`config.mk`:
```
export PLATFORM = asap7
export DESIGN_NAME = arb_mux_2to1
export DESIGN_NICKNAME = d
export VERILOG_FILES = /design/src/rtl/arb_mux_2to1_pkg.sv /design/src/rtl/arb_mux_2to1_mux_21.sv /design/src/rtl/arb_mux_2to1.sv
export SDC_FILE = /design/constraint.sdc
export NUM_CORES = 1
export LEC_CHECK = 0
export BUFFER_PORTS_ARGS = -buffer_cell BUFx2_ASAP7_75t_R
export CAP_MARGIN = 20
export CORE_UTILIZATION = 40
export CORNER = BC
export DETAILED_ROUTE_END_ITERATION = 16
export PLACE_DENSITY = 0.71
export SYNTH_ARGS = -nofsm -noshare
export SYNTH_HDL_FRONTEND = slang
export SYNTH_SLANG_ARGS = --single-unit
```
`constraint.sdc`:
```
# times in ps, capacitances in fF
create_clock -name clk -period 200 [get_ports clk]
set_input_delay 30 -clock clk [delete_from_list [all_inputs] [get_ports clk]]
set_output_delay 30 -clock clk [all_outputs]
set_load 10 [all_outputs]
```
`src/rtl/arb_mux_2to1_pkg.sv`:
```
// Shared constants and grant helper for the two-channel round-robin arbiter
// that feeds the registered 2:1 mux datapath.
package arb_mux_2to1_pkg;

    localparam int DW_DEFAULT = 8;

    localparam logic SEL_I0 = 1'b0;
    localparam logic SEL_I1 = 1'b1;

    // Channel 1 wins when it is alone, or on a tie when channel 0 was granted last.
    function automatic logic grant_sel(input logic v0, input logic v1, input logic last);
        return (v1 && !v0) || (v1 && v0 && (last == SEL_I0));
    endfunction

endpackage

```
`src/rtl/arb_mux_2to1_mux_21.sv`:
```
// Single-bit 2:1 mux gate; the leaf cell of the arbiter's data path.
module mux_21 (
    input  logic i0_bit,
    input  logic i1_bit,
    input  logic g,
    output logic y_bit
);

    assign y_bit = g ? i1_bit : i0_bit;

endmodule

```
`src/rtl/arb_mux_2to1.sv`:
```
// Registered round-robin arbiter for two valid/ready streams, steering a
// per-bit mux_21 datapath into a single output register with source tag s.
module arb_mux_2to1
    import arb_mux_2to1_pkg::*;
#(
    parameter int DW = DW_DEFAULT
) (
    input  logic          clk,
    input  logic          rst,
    input  logic          i0_valid,
    input  logic [DW-1:0] i0_data,
    output logic          i0_ready,
    input  logic          i1_valid,
    input  logic [DW-1:0] i1_data,
    output logic          i1_ready,
    output logic          y_valid,
    output logic [DW-1:0] y_data,
    input  logic          y_ready,
    output logic          s
);

    logic          out_free;
    logic          any_valid;
    logic          g;
    logic          last_grant;
    logic [DW-1:0] next_data;

    assign out_free  = !y_valid || y_ready;
    assign any_valid = i0_valid || i1_valid;
    assign g         = grant_sel(i0_valid, i1_valid, last_grant);

    // A channel is held off only when the other one is the current winner.
    assign i0_ready = out_free && !(i1_valid && (!i0_valid || (last_grant == SEL_I0)));
    assign i1_ready = out_free && !(i0_valid && (!i1_valid || (last_grant == SEL_I1)));

    generate
        for (genvar b = 0; b < DW; b++) begin : g_mux
            mux_21 u_mux (
                .i0_bit (i0_data[b]),
                .i1_bit (i1_data[b]),
                .g      (g),
                .y_bit  (next_data[b])
            );
        end
    endgenerate

    // last_grant resets to channel 1 so that the first tie favours channel 0.
    always_ff @(posedge clk) begin
        if (rst) begin
            y_valid    <= 1'b0;
            y_data     <= '0;
            s          <= SEL_I0;
            last_grant <= SEL_I1;
        end else if (out_free) begin
            if (any_valid) begin
                y_valid    <= 1'b1;
                y_data     <= next_data;
                s          <= g;
                last_grant <= g;
            end else begin
                y_valid <= 1'b0;
            end
        end
    end

endmodule

```
==> Yosys cells after proc, flatten, opt, wreduce, memory -nomap -nowiden <==
Index checks and enable logic that the tools add are counted.
{ "totals": {"regBits": 11, "inputBits": 21, "output_inout_bits": 12} }
{ "classes": {"muxes": 9, "bitwise": 1, "n_reduce_logical": 18} }
{ "ops": {"columns": ["cell", "count"], "rows": [
  ["1-bit two-way mux", 9],
  ["1-bit logical AND", 7],
  ["1-bit logical NOT", 5],
  ["1-bit logical OR", 5],
  ["2-bit AND reduction", 1],
  ["1-bit NOT", 1]
]} }

==> Longest topological paths before layout <==
Gate-level depths: netlist (run 1).
{ "logic_depth": {"ltp_word": 5, "depth_mapped": 6, "depth_no_buf": 4} }

==> Hierarchy <==
From an unflattened synthesis (run 1), not the netlist that was laid out.
{ "unflattened": {"cells_unflattened": 81, "hier_area_um2": 9.390} }
{ "by_module_without_submodules": {"columns": ["module", "instances", "cells_per_inst", "area_each_um2", "seq_area_each_um2"], "rows": [
  ["arb_mux_2to1", 1, 57, 7.057, 3.208],
  ["mux_21", 8, 3, 0.292, 0.000]
]} }

==> Worst setup path before layout (run 1) <==
OpenSTA, ideal clock, no wires.
{ "synth_path": {"path_type": "register to register", "from": "register y_valid", "to": "register y_data[0]", "setup_time_ps": 15.0, "arrival_time_ps": 132.9, "t_required_ps": 185.0, "path_slack_ps": 52.1, "path_stages_with_launch": 7, "path_buffers": 2, "synth_period_minus_slack_ps": 147.9, "path_cell_list": "DFFHQNx1 OR2x2 BUFx6f OAI21x1 BUFx6f AOI21x1 OA21x2"} }
{ "synth_via": {"elab_chain_len": 3} }
{ "synth_lines": {"columns": ["element", "line", "text"], "rows": [
  ["start, declared", "arb_mux_2to1.sv:16", "output logic y_valid,"],
  ["start signal, assigned", "arb_mux_2to1.sv:50", "y_valid <= 1'b0;"],
  ["start signal, assigned", "arb_mux_2to1.sv:56", "y_valid <= 1'b1;"],
  ["start signal, assigned", "arb_mux_2to1.sv:61", "y_valid <= 1'b0;"],
  ["1-bit logical NOT", "arb_mux_2to1.sv:28", "assign out_free = !y_valid || y_ready;"],
  ["1-bit logical OR", "arb_mux_2to1.sv:28", null],
  ["2-bit AND reduction (no line)", null, null],
  ["end signal, assigned", "arb_mux_2to1.sv:57", "y_data <= next_data;"],
  ["end, declared", "arb_mux_2to1.sv:17", "output logic [DW-1:0] y_data,"]
]} }
Every way passes these cells.
A chain may end at the register's enable or synchronous reset.

==> Final worst setup path (run 1) <==
{ "layout_path": {"from": "register last_grant", "to": "output i0_ready"} }
{ "layout_via": {"elab_chain_len": 5} }
{ "layout_lines": {"columns": ["element", "line", "text"], "rows": [
  ["start, declared", "arb_mux_2to1.sv:25", "logic last_grant;"],
  ["start signal, assigned", "arb_mux_2to1.sv:59", "last_grant <= g;"],
  ["1-bit NOT", "arb_mux_2to1.sv:33", "assign i0_ready = out_free && !(i1_valid && (!i0_valid || (last_grant == SEL_I0)));"],
  ["1-bit logical OR", "arb_mux_2to1.sv:33", null],
  ["1-bit logical AND", "arb_mux_2to1.sv:33", null],
  ["1-bit logical NOT", "arb_mux_2to1.sv:33", null],
  ["1-bit logical AND", "arb_mux_2to1.sv:33", null],
  ["end, declared", "arb_mux_2to1.sv:12", "output logic i0_ready,"]
]} }
Every way passes these cells.

==> results of run 1 <==
## metal layers
layer	track usage, %	vias up
M7	0	-
M6	0	0
M5	4.87	2
M4	1.75	19
M3	8.77	41
M2	9.09	337
M1	-	294
## sequential cells by signal, summed over array words and instances (netlist names)
name and cells:
last_grant 1, y_valid 1, s 1, y_data 8
## cells by family (layout without fill, tap and decap cells)
group | after synthesis | in the layout
DFF | 11 | 11
buffers and inverters | 16 | 48
and+or+nand+nor | 13 | 13
AOI/OAI and AO/OA | 31 | 31
## worst paths after layout
path | from | endpoint | slack [ps] | cells past startpoint
hold / removal | i0_valid | y_valid$_SDFFE_PP0P_ | 17 | 3
setup / recovery | last_grant$_SDFFE_PP1P_ | i0_ready | 16 | 3
hold reg to reg | s$_SDFFE_PP0P_ | s$_SDFFE_PP0P_ | 47 | 3
setup reg to reg | y_valid$_SDFFE_PP0P_ | y_data[6]$_SDFFE_PP0P_ | 41 | 4
## layout make-up
type,instances,area [um^2],share of cell area (%)
Tap cell,32,0.933,7.96
Sequential cell,11,3.21,27.4
Multi-Input combinational cell,44,4.43,37.8
Clock buffer,4,0.292,2.49
Timing Repair Buffer,32,2.33,19.9
Inverter,12,0.525,4.48
## worst reg2reg max path, delay by kind of cell, from the launching register on
| kind | cells | stage delay, ps |
|---|---|---|
| and+or+nand+nor | 1 | 24 |
| DFF | 1 | 40 |
| AOI/OAI and AO/OA | 3 | 92 |
## synthesized netlist by cell type (all sizes together)
cell / instances / share of area [%]
OA21: 9 / 11
AND2: 10 / 10
OR2: 1 / 1.0
AOI22: 1 / 1.7
DFFHQN: 11 / 37
AOI21: 9 / 12
NOR2: 2 / 2.0
INV: 12 / 6.1
BUF: 4 / 5.9
AO21: 9 / 9.1
OAI21: 2 / 2.7
AO221: 1 / 1.8
## per-stage QoR
step	total power (uW)	util, %	area, um^2	worst slack, ps
2_1_floorplan	172	-	8.68	52.1
4_1_cts	244	59.1	11.7	14.5
5_1_grt	250	59.1	11.7	9.65
6_report	242	59.1	11.7	16.1
3_5_place_dp	191	57.6	11.4	41.2
3_3_place_gp	190	57.6	11.4	42.1
## power groups by stage
stage / registers, uW / logic [uW] / clock network [uW]
4_1_cts: 97.9 / 90.4 / 55.4
3_5_place_dp: 100 / 90.4 / 0
5_1_grt: 98.1 / 93.0 / 58.6
2_1_floorplan: 100 / 72.2 / 0
3_3_place_gp: 100 / 89.9 / 0
6_report: 97.7 / 89.6 / 54.4
==> tab_implementation.tex, run 1 <==
\begin{tabular}{lr}
\hline
Metric & Value \\
\hline
\multicolumn{2}{l}{\textbf{CTS}} \\
\quad Htree depth & 1 \\
\quad Clock latency of the later-clocked register in the worst-skew pair & slightly below 30 ps \\
\quad \# hold bufs at CTS & 0 \\
\quad CTS root buf & BUFx2 \\
\quad Post-CTS repair timing setup buffer count & 0 \\
\quad CTS clock-pin slew for the worst setup and hold paths & between 15 and 20 ps \\
\quad Inserted Clock Buffers & 3 \\
\quad Resize count post-CTS & 0 \\
\quad Number of buffers between clock root and the deepest sink & 2 \\
\quad Sinks on Clock Net & 11 \\
\quad TritonCTS clock tree & built \\
\multicolumn{2}{l}{\textbf{Drt}} \\
\quad Wire per inst & roughly 1.2 um \\
\quad Length of routed M4 wiring & around 17 um \\
\quad Drt first-iter violations & 35 \\
\quad Via-per-instance ratio & between 5 and 6 \\
\quad Number of routed nets with antenna violations & 0 \\
\quad Routed wire length & about 160 um \\
\quad Residual DRC count & 0 \\
\quad Wire length the detailed router placed on M2 & around 56 um \\
\quad Number of detailed-routing iterations run before antenna repair & 2 \\
\quad M3 routed wirelength & between 60 and 70 um \\
\quad Via Count & roughly 690 \\
\multicolumn{2}{l}{\textbf{Global route}} \\
\quad Global router's overall resource usage & 4.90\% \\
\quad Via count of the first global-routing pass & 705 \\
\quad Global route total overflow & 0 \\
\quad Pin count of the biggest net entering global routing & 19 \\
\quad Wire length of the first global-routing pass & 266 um \\
\multicolumn{2}{l}{\textbf{Finish}} \\
\quad Antenna diode count & 0 \\
\quad Area overhead of the layout relative to synthesis & 35.1\% \\
\quad Share of post-route cells with drive strength above 1 & 55.3\% \\
\quad Final standard cell count with taps included and fillers excluded & 135 \\
\quad Highest-count cells in the layout ignoring fill and taps & BUFx2 (36), INVx1 (12), DFFHQNx1 (11), AND2x2 (10) \\
\quad Most frequent standard cell in the layout excluding fill and tap cells & BUFx2 \\
\quad Count of filler cells inserted in the layout & about 130 \\
\quad Final net count & $\sim$130 \\
\multicolumn{2}{l}{\textbf{Synthesis}} \\
\quad Post-synthesis average cell area & between 0.1 and 0.15 um\^{}2 \\
\quad Synthesized net count & a little over 90 \\
\quad YS warnings & 1 \\
\quad Simple-gate share of the synthesized area & between 10\% and 20\% \\
\quad Proportion of synthesized chip area in sequential cells & 37.0\% \\
\quad Dominant combinational cell family by area after synthesis & compound AO/OA/AOI/OAI gates \\
\quad Unique masters post-synth & 13 \\
\quad Adder-cell area share of the yosys netlist & 0\% \\
\quad Cells after Synth & 71 \\
\quad Fraction of synthesized cell area in xor and xnor cells & 0\% \\
\quad Fraction of the mapped netlist area in compound gates & between 30 and 40\% \\
\quad Mapped Area & slightly below 9 um\^{}2 \\
\quad Flop and latch count out of synthesis & 11 \\
\multicolumn{2}{l}{\textbf{STA}} \\
\quad Final number of setup-violating endpoints & 0 \\
\quad Maximum clock rate & 5440 MHz \\
\quad Final min period & 184 ps \\
\quad Worst hold slack & 17.2 ps \\
\quad Final Hold Vio Count & 0 \\
\quad Transition time at the pin with the least slew margin & roughly 110 ps \\
\quad Final number of max-transition violations & 0 \\
\quad Setup repair after global routing missed its margin & no \\
\quad Setup total negative slack & 0 ps \\
\quad Worst slew margin & around 65\% \\
\quad Final setup skew & about 1.6 ps \\
\quad Period utilisation layout & about nine tenths \\
\multicolumn{2}{l}{\textbf{Floorplan}} \\
\quad Height of the die & 6.66 um \\
\quad Placeable Area & a little under 20 um\^{}2 \\
\quad Number of ports placed on the die boundary & 33 \\
\quad Row cnt & 16 \\
\quad Width of the die & approximately 6.7 um \\
\quad Total Die Area & 44.3 um\^{}2 \\
\quad Starting utilization of the core area & between 40\% and 50\% \\
\multicolumn{2}{l}{\textbf{Setup path}} \\
\quad Crit path buf inv count & 1 \\
\quad CP max stage delay & between 40 and 50 ps \\
\quad Kind of cell adding the most delay to the critical path & flip-flops \\
\quad Category of the most critical setup path & flip-flop to primary output \\
\quad Endpoint type of the worst setup path & primary output \\
\quad Worst path cell trace & OAI21x1 -> AND2x2 -> BUFx2 \\
\quad Signal arrival time at the worst endpoint & approximately 150 ps \\
\quad Crit-path slowest cell & DFFHQNx1 \\
\quad Critical path data required time & roughly 170 ps \\
\quad Peak fanout along the critical path & 9 \\
\quad Nature of the critical path startpoint & flip-flop \\
\multicolumn{2}{l}{\textbf{Pwr}} \\
\quad Clock share of power & between 20\% and 30\% \\
\quad Logic gate share of total power & 37.1\% \\
\quad Total leakage power & 0.00631 uW \\
\quad Internal power & 154 uW \\
\quad Portion of total power attributed to sequential cells & about 40\% \\
\quad Worst voltage drop across the vdd grid & 4900 uV \\
\quad NetSw & 87.3 uW \\
\quad Power density of the placed cells & 20600 nW/um\^{}2 \\
\quad Net Sw Frac & 36.1\% \\
\multicolumn{2}{l}{\textbf{Run status}} \\
\quad Run status & finished, final reports clean \\
\multicolumn{2}{l}{\textbf{Min path}} \\
\quad Class of the worst hold path & input port to flip-flop \\
\multicolumn{2}{l}{\textbf{Placement}} \\
\quad Number of placed cells counting well taps & around 130 \\
\quad Final weighted congestion of routability-driven global placement & around 0.46 \\
\quad Quantity of I/O buffers inserted on ports & 32 \\
\quad Half-perimeter wire length of the detailed placement result & 130 um \\
\multicolumn{2}{l}{\textbf{Job}} \\
\quad Total of max-cap violations & 0 \\
\hline
\end{tabular}
No activity file was read; power rests on OpenSTA's default activity.
==> run 2, diff against run 1 <==
--- a/config.mk
+++ b/config.mk
@@ -5,12 +5,13 @@
 export SDC_FILE = /design/constraint.sdc
 export NUM_CORES = 1
 export LEC_CHECK = 0
+export ABC_AREA = 1
 export BUFFER_PORTS_ARGS = -buffer_cell BUFx2_ASAP7_75t_R
 export CAP_MARGIN = 20
 export CORE_UTILIZATION = 40
 export CORNER = BC
 export DETAILED_ROUTE_END_ITERATION = 16
-export PLACE_DENSITY = 0.71
+export PLACE_DENSITY = 0.7
 export SYNTH_ARGS = -nofsm -noshare
 export SYNTH_HDL_FRONTEND = slang
 export SYNTH_SLANG_ARGS = --single-unit
==> constraint.sdc (replaced) <==
# times in ps, capacitances in fF
create_clock -name clk -period 165 [get_ports clk]
set_input_delay 24.75 -clock clk [delete_from_list [all_inputs] [get_ports clk]]
set_output_delay 24.75 -clock clk [all_outputs]
set_load 10 [all_outputs]
==> tab_implementation.tex, run 2 <==
\begin{tabular}{lr}
\hline
Metric & Value \\
\hline
\multicolumn{2}{l}{\textbf{Synthesis}} \\
\quad Unique masters post-synth & 14 (+1) \\
\quad Cells after Synth & 96 (+35\%) \\
\quad Mapped Area & 11.0 um\^{}2 (+27\%) \\
\quad Share of the synthesized area in the top cell type & 29.2\% (-7.8 points) \\
\quad Proportion of register bits with asynchronous set or reset after synthesis & 0\% (unchanged) \\
\quad Simple-gate share of the synthesized area & 27.2\% (+14 points) \\
\quad Leading cell types by count after synthesis & INVx1 (21), NAND2x1 (20), AOI21x1 (18), DFFHQNx1 (11), NOR2x1 (9) \\
\quad Post-synthesis average cell area & 0.114 um\^{}2 (-6.4\%) \\
\quad Count leader, synth & INVx1 \\
\quad Dominant combinational cell family by area after synthesis & compound AO/OA/AOI/OAI gates \\
\quad Library cell with the largest summed area after synthesis & DFFHQNx1 \\
\quad Proportion of synthesized chip area in sequential cells & 29.2\% (-7.8 points) \\
\quad Top post-synthesis cells by area & DFFHQNx1 (29\%), AOI21x1 (19\%), NAND2x1 (16\%) \\
\quad Fraction of synthesized cell area in xor and xnor cells & 0\% (unchanged) \\
\quad Fraction of the mapped netlist area in compound gates & 30.9\% (-7.0 points) \\
\quad YS warnings & 1 (unchanged) \\
\quad Synth Flop Type & DFFHQNx1 \\
\quad Synthesized net count & 117 (+27\%) \\
\quad Flop and latch count out of synthesis & 11 (unchanged) \\
\quad Adder-cell area share of the yosys netlist & 0\% (unchanged) \\
\multicolumn{2}{l}{\textbf{Setup path}} \\
\quad R2r setup slk & 21 ps (-20 ps) \\
\quad Category of the most critical setup path & flip-flop to primary output \\
\quad Worst path cell trace & NOR2x2 -> INVx2 -> OA211x2 -> BUFx6f \\
\quad Critical path data required time & 140 ps (-30 ps) \\
\quad Reg-to-Reg End & y\_data[1]\$\_SDFFE\_PP0P\_ \\
\quad Signal arrival time at the worst endpoint & 139 ps (-14 ps) \\
\quad Endpoint type of the worst setup path & primary output \\
\quad Nature of the critical path startpoint & flip-flop \\
\quad Critical path origin & y\_valid\$\_SDFFE\_PP0P\_ \\
\quad Crit-path slowest cell & DFFHQNx1 \\
\quad CP max stage delay & 45 ps (about the same) \\
\quad Number of cells on the worst reg-to-reg path & 4 (unchanged) \\
\quad Worst setup path endpoint & i1\_ready \\
\quad Reg2reg start & y\_valid\$\_SDFFE\_PP0P\_ \\
\quad Peak fanout along the critical path & 2 (-7) \\
\multicolumn{2}{l}{\textbf{Run status}} \\
\quad Run status & finished, final reports clean \\
\multicolumn{2}{l}{\textbf{Drt}} \\
\quad Via-per-instance ratio & 5.02 (-2.3\%) \\
\quad Number of detailed-routing iterations run before antenna repair & 2 (unchanged) \\
\quad Residual DRC count & 0 (unchanged) \\
\quad Routed wire length & 228 um (+43\%) \\
\quad Number of routed nets with antenna violations & 0 (unchanged) \\
\quad Via Count & 878 (+27\%) \\
\quad Wire per inst & 1.30 um (+9.9\%) \\
\quad Drt first-iter violations & 10 (-71\%) \\
\multicolumn{2}{l}{\textbf{STA}} \\
\quad Maximum clock rate & 6090 MHz \\
\quad Period utilisation layout & between 90\% and 100\% \\
\quad Final Hold Vio Count & 0 (unchanged) \\
\quad Setup total negative slack & 0 ps (unchanged) \\
\quad Final min period & between 150 and 200 ps \\
\quad Worst hold slack & 1.75 ps (-15.4 ps) \\
\quad Worst slew margin & 73.5\% (+8.9 points) \\
\quad Setup repair after global routing missed its margin & yes \\
\quad Final number of max-transition violations & 0 (unchanged) \\
\quad Final setup skew & 2.21 ps (+0.614 ps) \\
\quad Transition time at the pin with the least slew margin & 84.8 ps (-28.3 ps) \\
\quad Final number of setup-violating endpoints & 0 (unchanged) \\
\multicolumn{2}{l}{\textbf{CTS}} \\
\quad CTS root buf & BUFx2 \\
\quad Htree depth & 1 (unchanged) \\
\quad \# hold bufs at CTS & 0 (unchanged) \\
\quad CTS clock-pin slew for the worst setup and hold paths & 17 ps (+2 ps) \\
\quad Number of buffers between clock root and the deepest sink & 2 (unchanged) \\
\quad Inserted Clock Buffers & 3 (unchanged) \\
\quad Sinks on Clock Net & 11 (unchanged) \\
\quad TritonCTS clock tree & built \\
\quad Clock latency of the later-clocked register in the worst-skew pair & 30 ps (about the same) \\
\multicolumn{2}{l}{\textbf{Global route}} \\
\quad Pin count of the biggest net entering global routing & 11 (-8) \\
\quad Wire length of the first global-routing pass & 381 um (+43\%) \\
\quad Via count of the first global-routing pass & 965 (+37\%) \\
\quad Global router's overall resource usage & 5.90\% (+1.0 points) \\
\quad Global route total overflow & 0 (unchanged) \\
\multicolumn{2}{l}{\textbf{Finish}} \\
\quad Number of flip-flops under the largest register name & 8 (unchanged) \\
\quad Highest-count cells in the layout ignoring fill and taps & BUFx2 (34), NAND2x1 (20), INVx1 (19), AOI21x1 (18), DFFHQNx1 (11) \\
\quad Antenna diode count & 0 (unchanged) \\
\quad Most frequent standard cell in the layout excluding fill and tap cells & BUFx2 \\
\quad Area overhead of the layout relative to synthesis & 37.7\% \\
\quad Register with the highest flop count & y\_data \\
\quad Final standard cell count with taps included and fillers excluded & 175 (+30\%) \\
\quad Share of post-route cells with drive strength above 1 & 36.5\% (-19 points) \\
\quad Final net count & 159 (+27\%) \\
\quad Count of filler cells inserted in the layout & 165 (+28\%) \\
\multicolumn{2}{l}{\textbf{Pwr}} \\
\quad Power density of the placed cells & 21400 nW/um\^{}2 (+3.6\%) \\
\quad Worst voltage drop across the vdd grid & 7360 uV (+50\%) \\
\quad Total leakage power & 0.00813 uW (+29\%) \\
\multicolumn{2}{l}{\textbf{Floorplan}} \\
\quad Total Die Area & 52.4 um\^{}2 (+18\%) \\
\quad Width of the die & 7.24 um (+8.7\%) \\
\quad Height of the die & 7.24 um (+8.7\%) \\
\quad Placeable Area & 26.6 um\^{}2 (+34\%) \\
\quad Number of ports placed on the die boundary & 33 (unchanged) \\
\quad Row cnt & 19 (+3) \\
\quad Starting utilization of the core area & 41.3\% (-2.5 points) \\
\multicolumn{2}{l}{\textbf{Placement}} \\
\quad Half-perimeter wire length of the detailed placement result & 169 um (+30\%) \\
\quad Quantity of I/O buffers inserted on ports & 32 (unchanged) \\
\quad Final weighted congestion of routability-driven global placement & 0.500 (+8.6\%) \\
\quad Number of placed cells counting well taps & 168 (+28\%) \\
\multicolumn{2}{l}{\textbf{Job}} \\
\quad Total of max-cap violations & 0 (unchanged) \\
\multicolumn{2}{l}{\textbf{Min path}} \\
\quad Hold Path Cell Cnt & 2 (-1) \\
\quad Class of the worst hold path & input port to flip-flop \\
\hline
\end{tabular}
## run 2: cell count changes in the layout (fill, tap and decap cells not counted), moves of 2 or more
cell,previous run,this run
INVx1,12,19
OA21x2,9,1
NOR2x2,0,2
BUFx6f,0,2
INVx2,0,3
BUFx2,36,34
BUFx3,0,6
OAI21x1,2,8
AOI21x1,9,18
AND2x2,10,0
NOR2x1,2,9
AO21x1,9,0
NAND2x1,0,20
## run 2: through the flow
step	util, %	setup slack, ps	area [um^2]	total power, uW
6_report	56.9	0.764	15.1	323
5_1_grt	56.9	-2.57	15.1	333
3_3_place_gp	54.0	20.4	14.4	251
4_1_cts	56.9	1.44	15.1	324
2_1_floorplan	-	9.43	11.0	221
3_5_place_dp	54.0	19.1	14.4	252
## run 2: metal layers
layer / wire length (um) / vias up / track usage [%] / share of wire [%]
M3: 101 / 47 / 11.2 / 44
M1: - / 377 / - / -
M5: 16 / 0 / 3.16 / 7.0
M2: 80 / 438 / 11.4 / 35
M6: 0 / 0 / 0 / 0
M7: 0 / - / 0 / 0
M4: 30 / 16 / 3.49 / 13
## run 2: cell type report
type	instances	area [um^2]	share of cell area (%)
tap	38	1.11	7.33
multi-input combinational	61	6.39	42.2
inverter	22	1.01	6.65
clock buffer	4	0.292	1.93
sequential	11	3.21	21.2
timing repair buffer	39	3.12	20.6
## run 2: worst min-delay path by stage
stage	start	to	slack, ps
after detailed placement	rst	s$_SDFFE_PP0P_	36
after CTS	rst	s$_SDFFE_PP0P_	2
after global routing	rst	s$_SDFFE_PP0P_	0.9
final	rst	s$_SDFFE_PP0P_	2
after global placement	rst	y_valid$_SDFFE_PP0P_	36
after floorplan	rst	s$_SDFFE_PP0P_	19
## run 2: cell families after synthesis
logic type,Yosys count
AOI/OAI and AO/OA,29
DFF,11
buffers and inverters,24
and+or+nand+nor,32
## run 2: worst max-delay path: cells and delay by family, from the launching register on
family          cells  cell delay, ps
simple gates        1              13
compound gates      1              26
buf+inv             2              23
flops               1              45
## run 2: power by group
part | internal, uW | leakage, uW | switching, uW | total [uW]
Combinational | 45.9 | 0.00622 | 89.1 | 135
Clock | 32.2 | 0.000174 | 36.7 | 68.9
Sequential | 112 | 0.00174 | 7.64 | 119
## run 2: timing repair
item                       4_1_cts  5_1_grt
setup endpoints to repair        2        1
setup buffers                    3        0
pin swaps                        1        1
resized for setup                9        0
==> run 3, diff against run 2 <==
--- a/config.mk
+++ b/config.mk
@@ -6,7 +6,7 @@
 export NUM_CORES = 1
 export LEC_CHECK = 0
 export ABC_AREA = 1
-export BUFFER_PORTS_ARGS = -buffer_cell BUFx2_ASAP7_75t_R
+export BUFFER_PORTS_ARGS = -buffer_cell BUFx4_ASAP7_75t_R
 export CAP_MARGIN = 20
 export CORE_UTILIZATION = 40
 export CORNER = BC
==> tab_implementation.tex, run 3 (same netlist as run 2, synthesis figures left out) <==
\begin{tabular}{lr}
\hline
Metric & Value \\
\hline
\multicolumn{2}{l}{\textbf{CTS}} \\
\quad Sinks on Clock Net & 11 (unchanged) \\
\quad CTS clock-pin slew for the worst setup and hold paths & 16 ps (about the same) \\
\quad Inserted Clock Buffers & 3 (unchanged) \\
\quad Number of buffers between clock root and the deepest sink & 2 (unchanged) \\
\quad CTS root buf & BUFx2 \\
\quad TritonCTS clock tree & built \\
\quad Htree depth & 1 (unchanged) \\
\quad Clock latency of the later-clocked register in the worst-skew pair & 30 ps (about the same) \\
\multicolumn{2}{l}{\textbf{Setup path}} \\
\quad R2r setup slk & 23 ps (+2 ps) \\
\quad Endpoint type of the worst setup path & primary output \\
\quad Peak fanout along the critical path & 2 (unchanged) \\
\quad Signal arrival time at the worst endpoint & 142 ps (+2 ps) \\
\quad Reg-to-Reg End & last\_grant\$\_SDFFE\_PP1P\_ \\
\quad Category of the most critical setup path & flip-flop to primary output \\
\quad Number of cells on the worst reg-to-reg path & 4 (unchanged) \\
\quad Nature of the critical path startpoint & flip-flop \\
\quad Worst setup path endpoint & i1\_ready \\
\quad Critical path data required time & 140 ps (about the same) \\
\quad Critical path origin & y\_valid\$\_SDFFE\_PP0P\_ \\
\quad Reg2reg start & y\_valid\$\_SDFFE\_PP0P\_ \\
\multicolumn{2}{l}{\textbf{STA}} \\
\quad Final number of max-transition violations & 0 (unchanged) \\
\quad Final setup skew & 1.74 ps (-0.464 ps) \\
\quad Final number of setup-violating endpoints & 1 (+1) \\
\quad Final min period & 166 ps (+2.16 ps) \\
\quad Transition time at the pin with the least slew margin & 79.4 ps (-5.47 ps) \\
\quad Setup repair after global routing missed its margin & yes \\
\quad Maximum clock rate & 6010 MHz (-1.3\%) \\
\quad Worst hold slack & 4.60 ps (+2.85 ps) \\
\quad Worst slew margin & 75.2\% (+1.7 points) \\
\quad Final Hold Vio Count & 0 (unchanged) \\
\quad Worst-case setup margin in the final layout & -1.39 ps (-2.16 ps) \\
\quad Period utilisation layout & 101\% (+1.3 points) \\
\multicolumn{2}{l}{\textbf{Drt}} \\
\quad Wire per inst & 1.27 um (-2.3\%) \\
\quad Via-per-instance ratio & 4.94 (-1.5\%) \\
\quad Via Count & 870 (-0.91\%) \\
\quad Routed wire length & 224 um (-1.8\%) \\
\quad Residual DRC count & 0 (unchanged) \\
\quad Wire length the detailed router placed on M2 & 90 um (+13\%) \\
\quad M3 routed wirelength & 101 um (unchanged) \\
\quad Topmost layer with routed signal wires & M5 \\
\quad Drt first-iter violations & 16 (+6) \\
\quad Length of routed M4 wiring & 23 um (-23\%) \\
\quad Number of routed nets with antenna violations & 0 (unchanged) \\
\quad Number of detailed-routing iterations run before antenna repair & 2 (unchanged) \\
\multicolumn{2}{l}{\textbf{Pwr}} \\
\quad Power density of the placed cells & 20800 nW/um\^{}2 (-2.6\%) \\
\quad Internal power & 203 uW (+6.8\%) \\
\quad Logic gate share of total power & 44.2\% (+2.4 points) \\
\quad Clock share of power & 20.4\% (-0.9 points) \\
\quad Worst voltage drop across the vdd grid & 9190 uV (+25\%) \\
\quad Portion of total power attributed to sequential cells & 35.4\% (-1.5 points) \\
\quad Net Sw Frac & 39.5\% (-1.8 points) \\
\quad Total leakage power & 0.00917 uW (+13\%) \\
\quad Overall power after layout & 335 uW (+3.7\%) \\
\quad NetSw & 132 uW (-0.84\%) \\
\multicolumn{2}{l}{\textbf{Finish}} \\
\quad Antenna diode count & 0 (unchanged) \\
\quad Final core utilization & 60.5\% (+3.7 points) \\
\quad Share of post-route cells with drive strength above 1 & 36.2\% (-0.26 points) \\
\quad Number of flip-flops under the largest register name & 8 (unchanged) \\
\quad Most frequent standard cell in the layout excluding fill and tap cells & BUFx4 \\
\quad Final non-filler cell area & 16.1 um\^{}2 (+6.5\%) \\
\quad Area overhead of the layout relative to synthesis & 46.6\% \\
\quad Final net count & 160 (+0.63\%) \\
\quad Highest-count cells in the layout ignoring fill and taps & BUFx4 (30), INVx1 (20), NAND2x1 (20), AOI21x1 (18), DFFHQNx1 (11) \\
\quad Register with the highest flop count & y\_data \\
\quad Count of filler cells inserted in the layout & 161 (-2.4\%) \\
\multicolumn{2}{l}{\textbf{Placement}} \\
\quad Final weighted congestion of routability-driven global placement & 0.497 (-0.74\%) \\
\quad Worst setup slack before clock tree synthesis & 19.0 ps (-0.0570 ps) \\
\quad Cell area after placement & 15.2 um\^{}2 (+5.9\%) \\
\quad Quantity of I/O buffers inserted on ports & 32 (unchanged) \\
\quad Half-perimeter wire length of the detailed placement result & 164 um (-2.9\%) \\
\multicolumn{2}{l}{\textbf{Run status}} \\
\quad Run status & finished, violations left \\
\quad Failing checks & setup timing \\
\multicolumn{2}{l}{\textbf{Min path}} \\
\quad Class of the worst hold path & input port to flip-flop \\
\quad Hold Path Cell Cnt & 2 (unchanged) \\
\multicolumn{2}{l}{\textbf{Floorplan}} \\
\quad Height of the die & 7.24 um (unchanged) \\
\quad Starting utilization of the core area & 41.3\% (unchanged) \\
\quad Total Die Area & 52.4 um\^{}2 (unchanged) \\
\quad Placeable Area & 26.6 um\^{}2 (unchanged) \\
\quad Number of ports placed on the die boundary & 33 (unchanged) \\
\quad Width of the die & 7.24 um (unchanged) \\
\quad Row cnt & 19 (unchanged) \\
\multicolumn{2}{l}{\textbf{Global route}} \\
\quad Global router's overall resource usage & 5.66\% (-0.24 points) \\
\quad Global route total overflow & 0 (unchanged) \\
\quad Pin count of the biggest net entering global routing & 13 (+2) \\
\quad Wire length of the first global-routing pass & 364 um (-4.5\%) \\
\quad Via count of the first global-routing pass & 889 (-7.9\%) \\
\multicolumn{2}{l}{\textbf{Job}} \\
\quad Total of max-cap violations & 0 (unchanged) \\
\hline
\end{tabular}
-- run 3: critical path, cell delays in order, from the launching register on --
cell and delay (ps):
DFFHQNx1 45, NOR2x2 13, INVx2 6, OA211x2 28, BUFx6f 17
-- run 3: repair_timing --
item | in CTS | in global routing
cloned | 0 | 0
gates resized for setup | 7 | 0
setup endpoints to repair | 2 | 2
hold buffers | 0 | 0
pin swaps | 0 | 2
setup buffers | 1 | 4
endpoints found under the hold margin | 0 | 0
-- run 3: metal layers --
layer	track usage (%)	vias to the layer above
M1	-	379
M4	2.92	16
M7	0	-
M2	12.3	427
M3	10.4	48
M6	0	0
M5	2.33	0
-- run 3: worst min-delay path by stage --
stage	from	to	slack, ps
6_report	rst	s$_SDFFE_PP0P_	5
5_1_grt	rst	y_valid$_SDFFE_PP0P_	4
4_1_cts	rst	y_valid$_SDFFE_PP0P_	4
3_5_place_dp	rst	y_valid$_SDFFE_PP0P_	38
3_3_place_gp	rst	y_valid$_SDFFE_PP0P_	38
2_1_floorplan	rst	s$_SDFFE_PP0P_	19
-- run 3: area by class of cell --
type | instances | area [um^2] | area share [%]
clock buffers | 4 | 0.292 | 1.81
inverters | 22 | 0.991 | 6.16
multi-input cells | 61 | 6.39 | 39.7
flip-flops and latches | 11 | 3.21 | 19.9
well taps | 38 | 1.11 | 6.88
repair buffers | 40 | 4.11 | 25.5
-- run 3: through the flow --
step                std cells  TNS (ps)
floorplan                  96         0
global placement          167         0
detailed placement        167         0
CTS                       172     -1.36
global route              176     -5.55
finish                    176     -1.39
-- run 3: power by group through the flow --
| stage | logic (uW) | clock network, uW | registers, uW |
|---|---|---|---|
| after detailed placement | 141 | 0 | 122 |
| after floorplan | 99.6 | 0 | 122 |
| after global routing | 154 | 72.7 | 119 |
| after CTS | 146 | 69.3 | 119 |
| final | 148 | 68.4 | 119 |
| after global placement | 141 | 0 | 122 |
